**src/rtl/idli_pkg.sv**
```systemverilog
// Shared types for the idli nibble-serial execution stage.
// Holds the op encoding and the nibble data type used by every beat.
package idli_pkg;

    typedef logic [3:0] sqi_data_t;

    typedef enum logic [2:0] {
        ADD,
        SUB,
        AND,
        OR,
        XOR,
        CMP_EQ,
        CMP_LTU,
        CMP_LTS
    } exs_op_t;

    function automatic logic is_cmp(input exs_op_t op);
        return (op == CMP_EQ) || (op == CMP_LTU) || (op == CMP_LTS);
    endfunction

    // SUB and every compare run lhs + ~rhs + cin
    function automatic logic op_inverts(input exs_op_t op);
        return (op == SUB) || is_cmp(op);
    endfunction

endpackage

```
**src/rtl/idli_exs_alu_m.sv**
```systemverilog
// Combinational one-nibble ALU: result, carry out of bit 3 and carry into bit 3.
// Logic ops produce no carries.
module idli_exs_alu_m
    import idli_pkg::*;
(
    input  exs_op_t   op,
    input  sqi_data_t lhs,
    input  sqi_data_t rhs,
    input  logic      cin,
    output sqi_data_t out,
    output logic      cout,
    output logic      c3
);

    sqi_data_t  rhs_eff;
    logic [4:0] sum;
    logic [3:0] low;

    always_comb begin
        rhs_eff = op_inverts(op) ? ~rhs : rhs;
        sum     = {1'b0, lhs} + {1'b0, rhs_eff} + {4'b0, cin};
        low     = {1'b0, lhs[2:0]} + {1'b0, rhs_eff[2:0]} + {3'b0, cin};
        out     = sum[3:0];
        cout    = sum[4];
        c3      = low[3];
        case (op)
            AND: begin out = lhs & rhs; cout = 1'b0; c3 = 1'b0; end
            OR:  begin out = lhs | rhs; cout = 1'b0; c3 = 1'b0; end
            XOR: begin out = lhs ^ rhs; cout = 1'b0; c3 = 1'b0; end
            default: ;
        endcase
    end

endmodule

```
**src/rtl/idli_exs_m.sv**
```systemverilog
// Nibble-serial execute stage: one op takes DATA_W/4 beats, LSB nibble first.
// Results are zero-latency per beat; stall freezes the beat, flush kills the op.
module idli_exs_m
    import idli_pkg::*;
#(
    parameter int DATA_W = 16
) (
    input  logic                              i_exs_gck,
    input  logic                              i_exs_rst_n,
    input  exs_op_t                           i_exs_op,
    input  logic                              i_exs_op_vld,
    output logic                              o_exs_op_acp,
    input  sqi_data_t                         i_exs_lhs,
    input  sqi_data_t                         i_exs_rhs,
    input  logic                              i_exs_stall,
    input  logic                              i_exs_flush,
    output sqi_data_t                         o_exs_out,
    output logic                              o_exs_out_vld,
    output logic [$clog2(DATA_W/4)-1:0]       o_exs_ctr,
    output logic                              o_exs_pred,
    output logic                              o_exs_pred_vld,
    output logic                              o_exs_done
);

    localparam int BEATS = DATA_W / 4;
    localparam int CTR_W = $clog2(BEATS);

    exs_op_t          op_q;
    logic             op_vld_q;
    logic [CTR_W-1:0] ctr_q;
    logic             carry_q;
    logic             eq_q;

    logic first, last, fire, cin, cout, c3, eq_acc;

    assign first = (ctr_q == '0);
    assign last  = (ctr_q == CTR_W'(BEATS - 1));
    assign fire  = op_vld_q && !i_exs_stall && !i_exs_flush;
    assign cin   = first ? op_inverts(op_q) : carry_q;

    idli_exs_alu_m u_alu (
        .op   (op_q),
        .lhs  (i_exs_lhs),
        .rhs  (i_exs_rhs),
        .cin  (cin),
        .out  (o_exs_out),
        .cout (cout),
        .c3   (c3)
    );

    // Beat 0 restarts the equality accumulator regardless of its old value
    assign eq_acc = (first || eq_q) && (i_exs_lhs == i_exs_rhs);

    always_comb begin
        o_exs_pred = 1'b0;
        case (op_q)
            CMP_EQ:  o_exs_pred = eq_acc;
            CMP_LTU: o_exs_pred = !cout;
            CMP_LTS: o_exs_pred = o_exs_out[3] ^ (c3 ^ cout);
            default: ;
        endcase
    end

    assign o_exs_op_acp   = (!op_vld_q || (last && !i_exs_stall)) && !i_exs_flush;
    assign o_exs_out_vld  = fire;
    assign o_exs_done     = fire && last;
    assign o_exs_pred_vld = fire && last && is_cmp(op_q);
    assign o_exs_ctr      = ctr_q;

    always_ff @(posedge i_exs_gck or negedge i_exs_rst_n) begin
        if (!i_exs_rst_n) begin
            op_vld_q <= 1'b0;
            ctr_q    <= '0;
        end else if (o_exs_op_acp) begin
            op_vld_q <= i_exs_op_vld;
            ctr_q    <= '0;
        end else if (i_exs_flush) begin
            op_vld_q <= 1'b0;
            ctr_q    <= '0;
        end else if (op_vld_q && !i_exs_stall) begin
            ctr_q    <= ctr_q + CTR_W'(1);
        end
    end

    always_ff @(posedge i_exs_gck) begin
        if (o_exs_op_acp) begin
            op_q <= i_exs_op;
        end
        if (fire) begin
            carry_q <= cout;
            eq_q    <= eq_acc;
        end
    end

endmodule

```
**config.mk**
```make
export PLATFORM = asap7
export DESIGN_NAME = idli_exs_m
export DESIGN_NICKNAME = d
export VERILOG_FILES = /design/src/rtl/idli_pkg.sv /design/src/rtl/idli_exs_alu_m.sv /design/src/rtl/idli_exs_m.sv
export SDC_FILE = /design/constraint.sdc
export NUM_CORES = 1
export LEC_CHECK = 0
export ABC_AREA = 1
export BUFFER_PORTS_ARGS = -buffer_cell BUFx2_ASAP7_75t_R
export CAP_MARGIN = 0
export CELL_PAD_IN_SITES_DETAIL_PLACEMENT = 1
export CELL_PAD_IN_SITES_GLOBAL_PLACEMENT = 1
export CORE_MARGIN = 1.5
export CORE_UTILIZATION = 38
export CORNER = BC
export CTS_CLUSTER_DIAMETER = 40
export DETAILED_ROUTE_END_ITERATION = 6
export PLACE_DENSITY_LB_ADDON = 0.1
export RECOVER_POWER = 25
export SYNTH_ARGS = -nofsm -noshare
export SYNTH_HDL_FRONTEND = slang
export SYNTH_SLANG_ARGS = --single-unit
```
**constraint.sdc**
```tcl
# times in ps, capacitances in fF
create_clock -name i_exs_gck -period 260 [get_ports i_exs_gck]
set_input_delay 13 -clock i_exs_gck [delete_from_list [all_inputs] [get_ports i_exs_gck]]
set_output_delay 13 -clock i_exs_gck [all_outputs]
set_load 2 [all_outputs]
```
==> out/results.tsv, run 1 <==
metric	value	unit
Critical Path Fanout Max	5	
setup_tns	-133	ps
Cell Count, Final, Fillers Out	265	
die area	93.8	µm²
Pleak	14.0	nW
Placement Cell Area	21.7	µm²
worst hold slack	4.29	ps
Startpoint Class	flop	
clock buffer depth	2	
Slew Limit Fails	0	
failing checks	setup timing	
fin crit share	119	%
kind of critical path	flop to output port	
max-cap viol count	0	
Initial Util	39.5	%
Avg WL per Cell	1.62	µm
Req. time, crit path	247	ps
cell area after synthesis	17.0	µm²
Tot Pwr	390	µW
Synth Instances	155	
initial DRC count	19	
Synth Warn #	1	
NumNets Final	236	
Clock Skews	1.86	ps
Max Freq	3240	MHz
Die X-Extent	9.69	µm
PnR worst setup slack	-48.5	ps
top-area cell type share of the netlist area	12.4	%
DRC violations left	0	
number of global-route vias before repair	1637	
grt total ovfl	0	
Area contributors post-synth	AOI21x1 (12%), OAI21x1 (10%), NOR2x1 (9.8%), DFFHQNx1 (8.6%), NAND2x1 (8.2%)	
biggest area consumer among synthesized cells	AOI21x1	
Relative slew margins	86.1	%
root buf cell	BUFx2	
ant diodes	0	
Area Growth Syn to Fin	36.7	%
final WL	428	µm
maximum VDD drop	1.86	mV
clock buffer count from CTS	3	
pwr dens	16800	mW/mm²
crit-path max cell delay	37	ps
worst min path class	input port to flop	
final hold violations	0	
first-pass GRT wire length	703	µm
Slew @ Worst Pin	44.4	ps
placer congestion estimate	0.551	
Port Buffers	26	
H-tree levels	1	
Worst-Skew Late Latency	28	ps
Vias/cell	5.80	
Clock transition at path regs	12	ps
drt first pass iters	4	
Util after Layout	54.0	%
Via Count	1537	
synth unique cells	31	
CP max stage cell	DFFHQNx1	
Detail Route Antenna Nets	0	
WP buf/inv	6	
post-synthesis sequential area ratio	15.3	%
CTS tree	done	
CTS Sinks	8	
RSZ-0062 raised after global routing	yes	
fin crit period	309	ps
Total GRT Usage	6.00	%
Placed Instances	248	
Worst Path Arrival	296	ps
final setup vio count	4	
CP top delay family	buffers and inverters	
largest net degree at the start of global routing	10	
# rows	24	
pre-CTS WS	-20.4	ps
crit path capture type	output port	
post-layout instance area	23.2	µm²
status	complete, but fails checks	
Synth Area per Inst	0.110	µm²
sequence of cells on the critical path	BUFx6f -> INVx8 -> NAND2x2 -> NAND2x1 -> XNOR2x2 -> FAx1 -> INVx1 -> FAx1 -> INVx1 -> AOI21x1 -> BUFx3 -> OAI21x1 -> AOI21x1 -> NOR2x2 -> OAI21x1 -> BUFx3	
Die Y	9.69	µm
Seq cells post-synth	8	
DP HPWL	372	µm
# IOs	27	
Core Region	43.0	µm²
layout cell share with drive strength beyond 1	41.0	%
## area by class of cell
class / instances / area, µm²
inverter: 25 / 1.28
timing repair buffer: 59 / 4.93
sequential: 8 / 2.60
clock buffer: 4 / 0.292
fill: 360 / 19.8
multi-input combinational: 118 / 12.6
tie: 3 / 0.131
tap: 48 / 1.40
## worst register-to-register path: cells and delay by family (launching register included)
kind / cells / stage delay [ps]
compound gates: 2 / 24
xor+xnor: 1 / 27
fa+ha+maj: 2 / 42
buf+inv: 6 / 91
flops: 1 / 37
simple gates: 3 / 30
## placed cells by master (no fill, tap or decap), types with 3 or more instances in the layout
cell	netlist	final
TIEHIx1	1	3
AO221x1	3	3
AOI21x1	18	18
DFFASRHQNx1	3	3
AO21x1	6	6
OA21x2	3	3
AO32x1	3	3
AND3x1	10	10
NAND2x1	16	16
BUFx3	1	30
OAI21x1	15	15
DFFHQNx1	5	5
NOR2x1	19	19
NAND2x2	5	5
AND2x2	8	8
BUFx2	0	30
INVx1	21	21
## where the power goes
group          internal [mW]  switching (mW)
sequential            0.0503         0.00749
combinational          0.139           0.156
clock                 0.0203          0.0165
## state kept, by name, summed over array words and instances, names as in the netlist
| signal | count |
|---|---|
| op_q | 3 |
| o_exs_ctr | 2 |
| carry_q | 1 |
| eq_q | 1 |
| op_vld_q | 1 |
## synth_stat cells (all sizes together)
library cell   n
NAND3          1
AND3          10
AO32           3
OAI21         15
NOR3           1
OR3            1
INV           25
TIEHI          1
AO221          3
XOR2           1
NAND2         21
DFFASRHQN      3
FA             2
BUF            3
XNOR2          1
OAI22          2
OA21           3
AO21           6
NOR2          20
AOI21         18
DFFHQN         5
OR2            2
AND2           8
## repair_timing
item	CTS	global route
hold buffers	4	0
hold endpoints to repair	4	0
setup buffers	2	9
pin swaps	10	6
resized for setup	5	2
gates cloned	0	0
endpoints found under the setup margin	4	5
## path summary, 6_finish.rpt
check,cells past startpoint,start,endpoint,slack [ps]
min in group asynchronous,4,i_exs_rst_n,o_exs_ctr[0],12
setup / recovery,16,op_q[1],o_exs_pred,-49
setup reg to reg,14,op_q[1],carry_q,8
max in group asynchronous,4,i_exs_rst_n,op_vld_q,235
hold / removal,3,i_exs_stall,o_exs_ctr[0],4
hold reg to reg,1,carry_q,carry_q,38
## per-layer routing
| layer | global-route usage (%) | vias up | routed length (µm) |
|---|---|---|---|
| M7 | 0 | - | 0 |
| M6 | 0 | 0 | 0 |
| M5 | 2.60 | 0 | 19 |
| M4 | 2.24 | 19 | 33 |
| M3 | 13.7 | 65 | 231 |
| M2 | 10.4 | 824 | 143 |
| M1 | - | 629 | - |
## logic make-up after synthesis
kind of cell,count (synthesis),share of synthesized area (%)
compound gates,50,33.9
xor+xnor,2,1.89
fa+ha+maj,2,2.40
buf+inv,28,10.3
flops,8,15.3
other cells,1,0.258
simple gates,64,36.0
(Power assumes the default switching activity.)
==> inputs of run 2 (changes only) <==
--- a/config.mk
+++ b/config.mk
@@ -5,13 +5,12 @@
 export SDC_FILE = /design/constraint.sdc
 export NUM_CORES = 1
 export LEC_CHECK = 0
-export ABC_AREA = 1
 export BUFFER_PORTS_ARGS = -buffer_cell BUFx2_ASAP7_75t_R
 export CAP_MARGIN = 0
 export CELL_PAD_IN_SITES_DETAIL_PLACEMENT = 1
 export CELL_PAD_IN_SITES_GLOBAL_PLACEMENT = 1
 export CORE_MARGIN = 1.5
-export CORE_UTILIZATION = 38
+export CORE_UTILIZATION = 37
 export CORNER = BC
 export CTS_CLUSTER_DIAMETER = 40
 export DETAILED_ROUTE_END_ITERATION = 6
==> out/results.tsv, run 2 <==
metric	value	unit	change
initial DRC count	21		+2
adder-cell area share of the yosys netlist	4.45	%	+2.0 points
Biggest register	op_q		
Worst-Skew Late Latency	29	ps	about the same
largest family of logic cells by synthesized area	compound AO/OA/AOI/OAI gates		
maximum VDD drop	3.24	mV	+74%
post-synthesis sequential area ratio	17.2	%	+1.9 points
Detail Route Antenna Nets	0		unchanged
# rows	23		-4.2%
Tot Pwr	337	µW	-14%
WP buf/inv	4		-2
clock buffer count from CTS	3		unchanged
failing checks	setup timing		
Synth Warn #	1		unchanged
Synth Area per Inst	0.108	µm²	-1.0%
layout cell share with drive strength beyond 1	49.5	%	+8.5 points
clock buffer depth	2		unchanged
Req. time, crit path	247	ps	about the same
# IOs	27		unchanged
cell area after synthesis	15.1	µm²	-11%
DR WL M4	25	µm	-24%
Area Growth Syn to Fin	40.3	%	
Core Region	39.2	µm²	-8.8%
kind of critical path	flop to output port		
Relative slew margins	86.7	%	+0.57 points
DP HPWL	322	µm	-14%
Synth Flop Type	DFFHQNx1		
fin crit period	345	ps	+36.5 ps
Die X-Extent	9.38	µm	-3.1%
top cells by count, synth	INVx1 (26), AO21x1 (17), NAND2x1 (11), AND2x2 (9), OR3x1 (9)		
fraction of registers with async set/reset	37.5	%	unchanged
root buf cell	BUFx2		
sequence of cells on the critical path	AND2x4 -> AO21x1 -> BUFx3 -> OAI21x1 -> FAx1 -> INVx1 -> FAx1 -> BUFx3 -> NOR2x1 -> AND2x2 -> OR3x1 -> OA211x2 -> AO221x1 -> AO21x1 -> BUFx3		
first-pass GRT wire length	648	µm	-7.8%
Synth Instances	139		-10%
cell mode on critical path	BUFx3		
Clock Skews	1.53	ps	-0.330 ps
area occupied by multi-input gates	10.8	µm²	-14%
final WL	392	µm	-8.4%
register area	2.61	µm²	+0.56%
largest net degree at the start of global routing	10		unchanged
max-cap viol count	0		unchanged
Port Buffers	26		unchanged
Slew @ Worst Pin	42.6	ps	-1.84 ps
Avg WL per Cell	1.62	µm	+0.29%
Max Freq	2900	MHz	-11%
Largest register FFs	3		unchanged
drt first pass iters	5		+1
Via Count	1410		-8.3%
grt total ovfl	0		unchanged
worst min path class	input port to flop		
CP max stage cell	DFFHQNx2		
Vias/cell	5.83		+0.46%
Total GRT Usage	5.67	%	-0.33 points
Placed Instances	225		-9.3%
most common cell after layout, fill and taps aside	BUFx2		
number of global-route vias before repair	1377		-16%
synth unique cells	32		+3.2%
final setup vio count	5		+1
Cell Count, Final, Fillers Out	242		-8.7%
DRC violations left	0		unchanged
reg-to-reg slack, setup	-24	ps	-32 ps
top-area cell type share of the netlist area	9.86	%	-2.5 points
status	complete, but fails checks		
crit-path max cell delay	47	ps	+10 ps
fin crit share	133	%	+14 points
post-synthesis compound-gate area fraction	30.3	%	-3.6 points
M2 wire length	145	µm	+1.4%
count leader, synth	INVx1		
NumNets Final	215		-8.9%
crit path capture type	output port		
Worst Path Arrival	332	ps	+36 ps
commonest cells after routing, fill and taps aside	BUFx2 (33), BUFx3 (26), INVx1 (24)		
die area	88.0	µm²	-6.1%
Pleak	13.3	nW	-4.7%
post-layout instance area	21.2	µm²	-8.9%
Slew Limit Fails	0		unchanged
CTS tree	done		
Area contributors post-synth	AO21x1 (9.9%), DFFHQNx1 (9.7%), INVx1 (7.5%), DFFASRHQNx1 (7.5%), XNOR2x2 (7.4%)		
biggest area consumer among synthesized cells	AO21x1		
H-tree levels	1		unchanged
RSZ-0062 raised after global routing	yes		
pwr dens	15900	mW/mm²	-5.0%
CTS Sinks	8		unchanged
Simple-Gate Fraction of Synth Area	25.0	%	-11 points
Startpoint Class	flop		
ant diodes	0		unchanged
Die Y	9.38	µm	-3.1%
M3 routed WL	203	µm	-12%
CP top delay family	compound AO/OA/AOI/OAI gates		
Clock transition at path regs	12	ps	about the same
setup_tns	-253	ps	-120 ps
xor/xnor share of the synthesized area	10.8	%	+8.9 points
PnR worst setup slack	-85.0	ps	-36.5 ps
final hold violations	0		unchanged
Placement Cell Area	19.5	µm²	-10%
placer congestion estimate	0.488		-11%
Critical Path Fanout Max	3		-2
Fillers	330		-8.3%
Seq cells post-synth	8		unchanged
Initial Util	38.4	%	-1.0 points
==> run 2: repair_timing <==
| action | CTS | global route |
|---|---|---|
| resized for setup | 7 | 1 |
| setup endpoints to repair | 5 | 5 |
| hold endpoints to repair | 6 | 0 |
| hold buffers | 7 | 0 |
| pin swaps | 12 | 6 |
| cloned | 0 | 0 |
| setup buffers | 7 | 2 |
==> run 2: final timing paths <==
| kind | startpoint | end | depth (start not counted) |
|---|---|---|---|
| max | op_q[1] | o_exs_out[2] | 15 |
| min | i_exs_op[1] | op_q[1] | 2 |
| max reg2reg | op_q[1] | carry_q | 14 |
| min reg2reg | eq_q | eq_q | 2 |
| max in group asynchronous | i_exs_rst_n | o_exs_ctr[1] | 4 |
| min in group asynchronous | i_exs_rst_n | o_exs_ctr[0] | 4 |
==> run 2: cell families (layout without fill, tap and decap cells) <==
family	count (synthesis)	count (layout)
adders and majority gates	4	4
and+or+nand+nor	42	42
DFF	8	8
buffers and inverters	33	88
xor gates and xnor gates	10	10
AOI/OAI and AO/OA	41	41
other	1	3
==> run 2: report_power, final <==
| group | leakage, nW | switching [mW] | internal, mW | total, mW |
|---|---|---|---|---|
| Sequential | 1.13 | 0.00517 | 0.0497 | 0.0548 |
| Combinational | 12.0 | 0.106 | 0.138 | 0.244 |
| Clock | 0.174 | 0.0181 | 0.0203 | 0.0384 |
==> run 2: layout make-up <==
class	instances	area share, %
multi-input cells	97	50.9
repair buffers	58	22.8
flip-flops and latches	8	12.3
well taps	46	6.34
inverters	26	5.58
clock buffers	4	1.38
tie cells	3	0.620
==> run 2: through the flow <==
step / worst slack [ps] / hold slack (ps) / util, %
3_5_place_dp: -63.6 / 7.84 / 49.8
4_1_cts: -91.5 / 0.310 / 53.5
5_1_grt: -95.4 / 0.154 / 53.9
2_1_floorplan: -69.4 / -3.90 / -
6_report: -85.0 / 0.358 / 53.9
3_3_place_gp: -60.5 / 7.11 / 49.8
==> run 2: worst reg2reg max path, stage delays in order (launching register included) <==
cell and delay [ps]:
DFFHQNx2 47, AND2x4 18, AO21x1 15, BUFx3 16, OAI21x1 10, FAx1 17, INVx1 16, FAx1 26
INVx1 15, AND2x4 19, MAJx2 19, AO21x2 22, BUFx3 15, AND3x1 12, AO21x1 16
==> run 2: metal layers <==
layer  vias up  track usage (%)  share of wire, %
M5           0             1.79               4.6
M4          23             1.72               6.4
M1         572                -                 -
M6           0                0                 0
M2         746             12.0                37
M3          69             11.8                52
M7           -                0                 0
==> inputs of run 3 (changes only) <==
--- a/config.mk
+++ b/config.mk
@@ -10,8 +10,9 @@
 export CELL_PAD_IN_SITES_DETAIL_PLACEMENT = 1
 export CELL_PAD_IN_SITES_GLOBAL_PLACEMENT = 1
 export CORE_MARGIN = 1.5
-export CORE_UTILIZATION = 37
+export CORE_UTILIZATION = 38
 export CORNER = BC
+export CTS_BUF_LIST = BUFx8_ASAP7_75t_R
 export CTS_CLUSTER_DIAMETER = 40
 export DETAILED_ROUTE_END_ITERATION = 6
 export PLACE_DENSITY_LB_ADDON = 0.1
==> out/results.tsv, run 3 (synthesized netlist as in run 2, its figures left out) <==
metric	value	unit	change
status	complete, but fails checks		
failing checks	setup timing		
CTS Sinks	8		unchanged
number of global-route vias before repair	1401		+1.7%
Max Freq	2830	MHz	-2.5%
fin crit share	136	%	+3.4 points
Fillers	315		-4.5%
crit-path max cell delay	46	ps	about the same
final WL	397	µm	+1.3%
Relative slew margins	79.9	%	-6.8 points
Req. time, crit path	247	ps	about the same
Area Growth Syn to Fin	37.2	%	
Comb pwr share	63.5	%	-8.8 points
CTS tree	done		
PnR worst setup slack	-93.8	ps	-8.81 ps
commonest cells after routing, fill and taps aside	BUFx2 (32), INVx1 (25), BUFx3 (22)		
# IOs	27		unchanged
ant diodes	0		unchanged
Die Y	9.30	µm	-0.91%
layout cell share with drive strength beyond 1	47.4	%	-2.1 points
initial DRC count	35		+67%
Via Count	1419		+0.64%
die area	86.5	µm²	-1.8%
highest routed layer	M5		
Pleak	12.8	nW	-3.8%
root buf cell	BUFx8		
pwr dens	16900	mW/mm²	+6.1%
largest net degree at the start of global routing	10		unchanged
Largest register FFs	3		unchanged
first-pass GRT wire length	641	µm	-1.1%
Biggest register	op_q		
Port Buffers	26		unchanged
Cell Count, Final, Fillers Out	236		-2.5%
worst min path class	input port to flop		
Slew @ Worst Pin	64.2	ps	+21.7 ps
Critical Path Fanout Max	4		+1
Startpoint Class	flop		
final setup vio count	5		unchanged
clock buffer count from CTS	3		unchanged
# rows	22		-4.3%
Worst Path Arrival	341	ps	+9 ps
Detail Route Antenna Nets	0		unchanged
Placed Instances	222		-1.3%
Initial Util	40.5	%	+2.1 points
area occupied by multi-input gates	10.7	µm²	-1.1%
Total GRT Usage	5.66	%	-0.016 points
reg-to-reg slack, setup	-29	ps	-5 ps
Core Region	37.2	µm²	-5.2%
Worst-Skew Late Latency	32	ps	+3 ps
maximum VDD drop	3.02	mV	-6.7%
max-cap viol count	0		unchanged
RSZ-0062 raised after global routing	yes		
drt first pass iters	4		-1
grt total ovfl	0		unchanged
Die X-Extent	9.30	µm	-0.91%
Tot Pwr	350	µW	+3.8%
H-tree levels	1		unchanged
M2 wire length	148	µm	+2.1%
clock power share	20.7	%	+9.3 points
CP max stage cell	DFFHQNx2		
sw power	125	µW	-3.4%
Clock transition at path regs	8	ps	-5 ps
crit path capture type	output port		
kind of critical path	flop to output port		
clock buffer depth	2		unchanged
WP buf/inv	3		-1
DP HPWL	326	µm	+1.3%
NumNets Final	211		-1.9%
final hold violations	0		unchanged
M3 routed WL	198	µm	-2.5%
most common cell after layout, fill and taps aside	BUFx2		
sequence of cells on the critical path	AND2x4 -> AO21x1 -> XNOR2x2 -> FAx1 -> INVx1 -> FAx1 -> INVx1 -> AND2x2 -> MAJx2 -> AO21x2 -> OR3x1 -> AO32x1 -> BUFx3		
CP top delay family	adder cells		
placer congestion estimate	0.503		+3.1%
Switching Share	35.7	%	-2.7 points
Clock Skews	0.619	ps	-0.914 ps
register area	2.61	µm²	unchanged
fin crit period	354	ps	+8.81 ps
Internal Power	225	µW	+8.2%
Seq pwr share	15.8	%	-0.5 points
DR WL M4	30	µm	+20%
DRC violations left	0		unchanged
Avg WL per Cell	1.68	µm	+3.9%
Slew Limit Fails	0		unchanged
Vias/cell	6.01		+3.2%
[run 3: worst paths after layout]
path	cells after the start	startpoint	to
max in group asynchronous	4	i_exs_rst_n	op_vld_q
max reg2reg	12	op_q[1]	carry_q
min in group asynchronous	4	i_exs_rst_n	o_exs_ctr[1]
min	3	i_exs_op[2]	op_q[2]
max	13	op_q[1]	o_exs_pred
min reg2reg	2	carry_q	carry_q
[run 3: repair_timing]
item	in CTS	in global routing
cloned	0	0
hold buffers	9	0
gates resized for setup	4	0
pin swaps	6	1
endpoints found under the hold margin	8	0
setup buffers	1	0
endpoints found under the setup margin	5	5
[run 3: power groups by stage]
stage | logic (mW) | clock network [mW] | registers, mW
floorplan | 0.160 | 0 | 0.0555
global placement | 0.210 | 0 | 0.0560
detailed placement | 0.213 | 0 | 0.0562
CTS | 0.223 | 0.0724 | 0.0554
global route | 0.232 | 0.0742 | 0.0557
finish | 0.222 | 0.0724 | 0.0553
[run 3: per-stage QoR]
step	setup slack [ps]	TNS, ps	hold slack [ps]	utilization [%]	area (µm²)
after floorplan	-69.4	-183	-3.90	-	15.2
final	-93.8	-287	7.48	55.6	20.7
after CTS	-95.2	-293	7.07	55.6	20.7
after global placement	-53.3	-137	7.89	52.0	19.3
after detailed placement	-61.7	-163	8.25	52.0	19.3
after global routing	-106	-339	7.60	55.6	20.7
[run 3: layout make-up]
| type | count | share of cell area (%) |
|---|---|---|
| tap | 44 | 6.20 |
| inverter | 26 | 5.71 |
| tie | 3 | 0.634 |
| timing repair buffer | 54 | 20.6 |
| clock inverter | 1 | 0.211 |
| sequential | 8 | 12.6 |
| multi-input combinational | 97 | 51.5 |
| clock buffer | 3 | 2.54 |
[run 3: metal layers]
metal  vias up  global-route usage [%]
M7           -                       0
M6           0                       0
M5           0                    1.88
M4          21                    2.19
M3          65                    11.9
M2         770                    11.4
M1         563                       -
[run 3: tightest hold or removal path, stage by stage]
cell	delay, ps
BUFx2	10
BUFx2	12
AO21x1	14
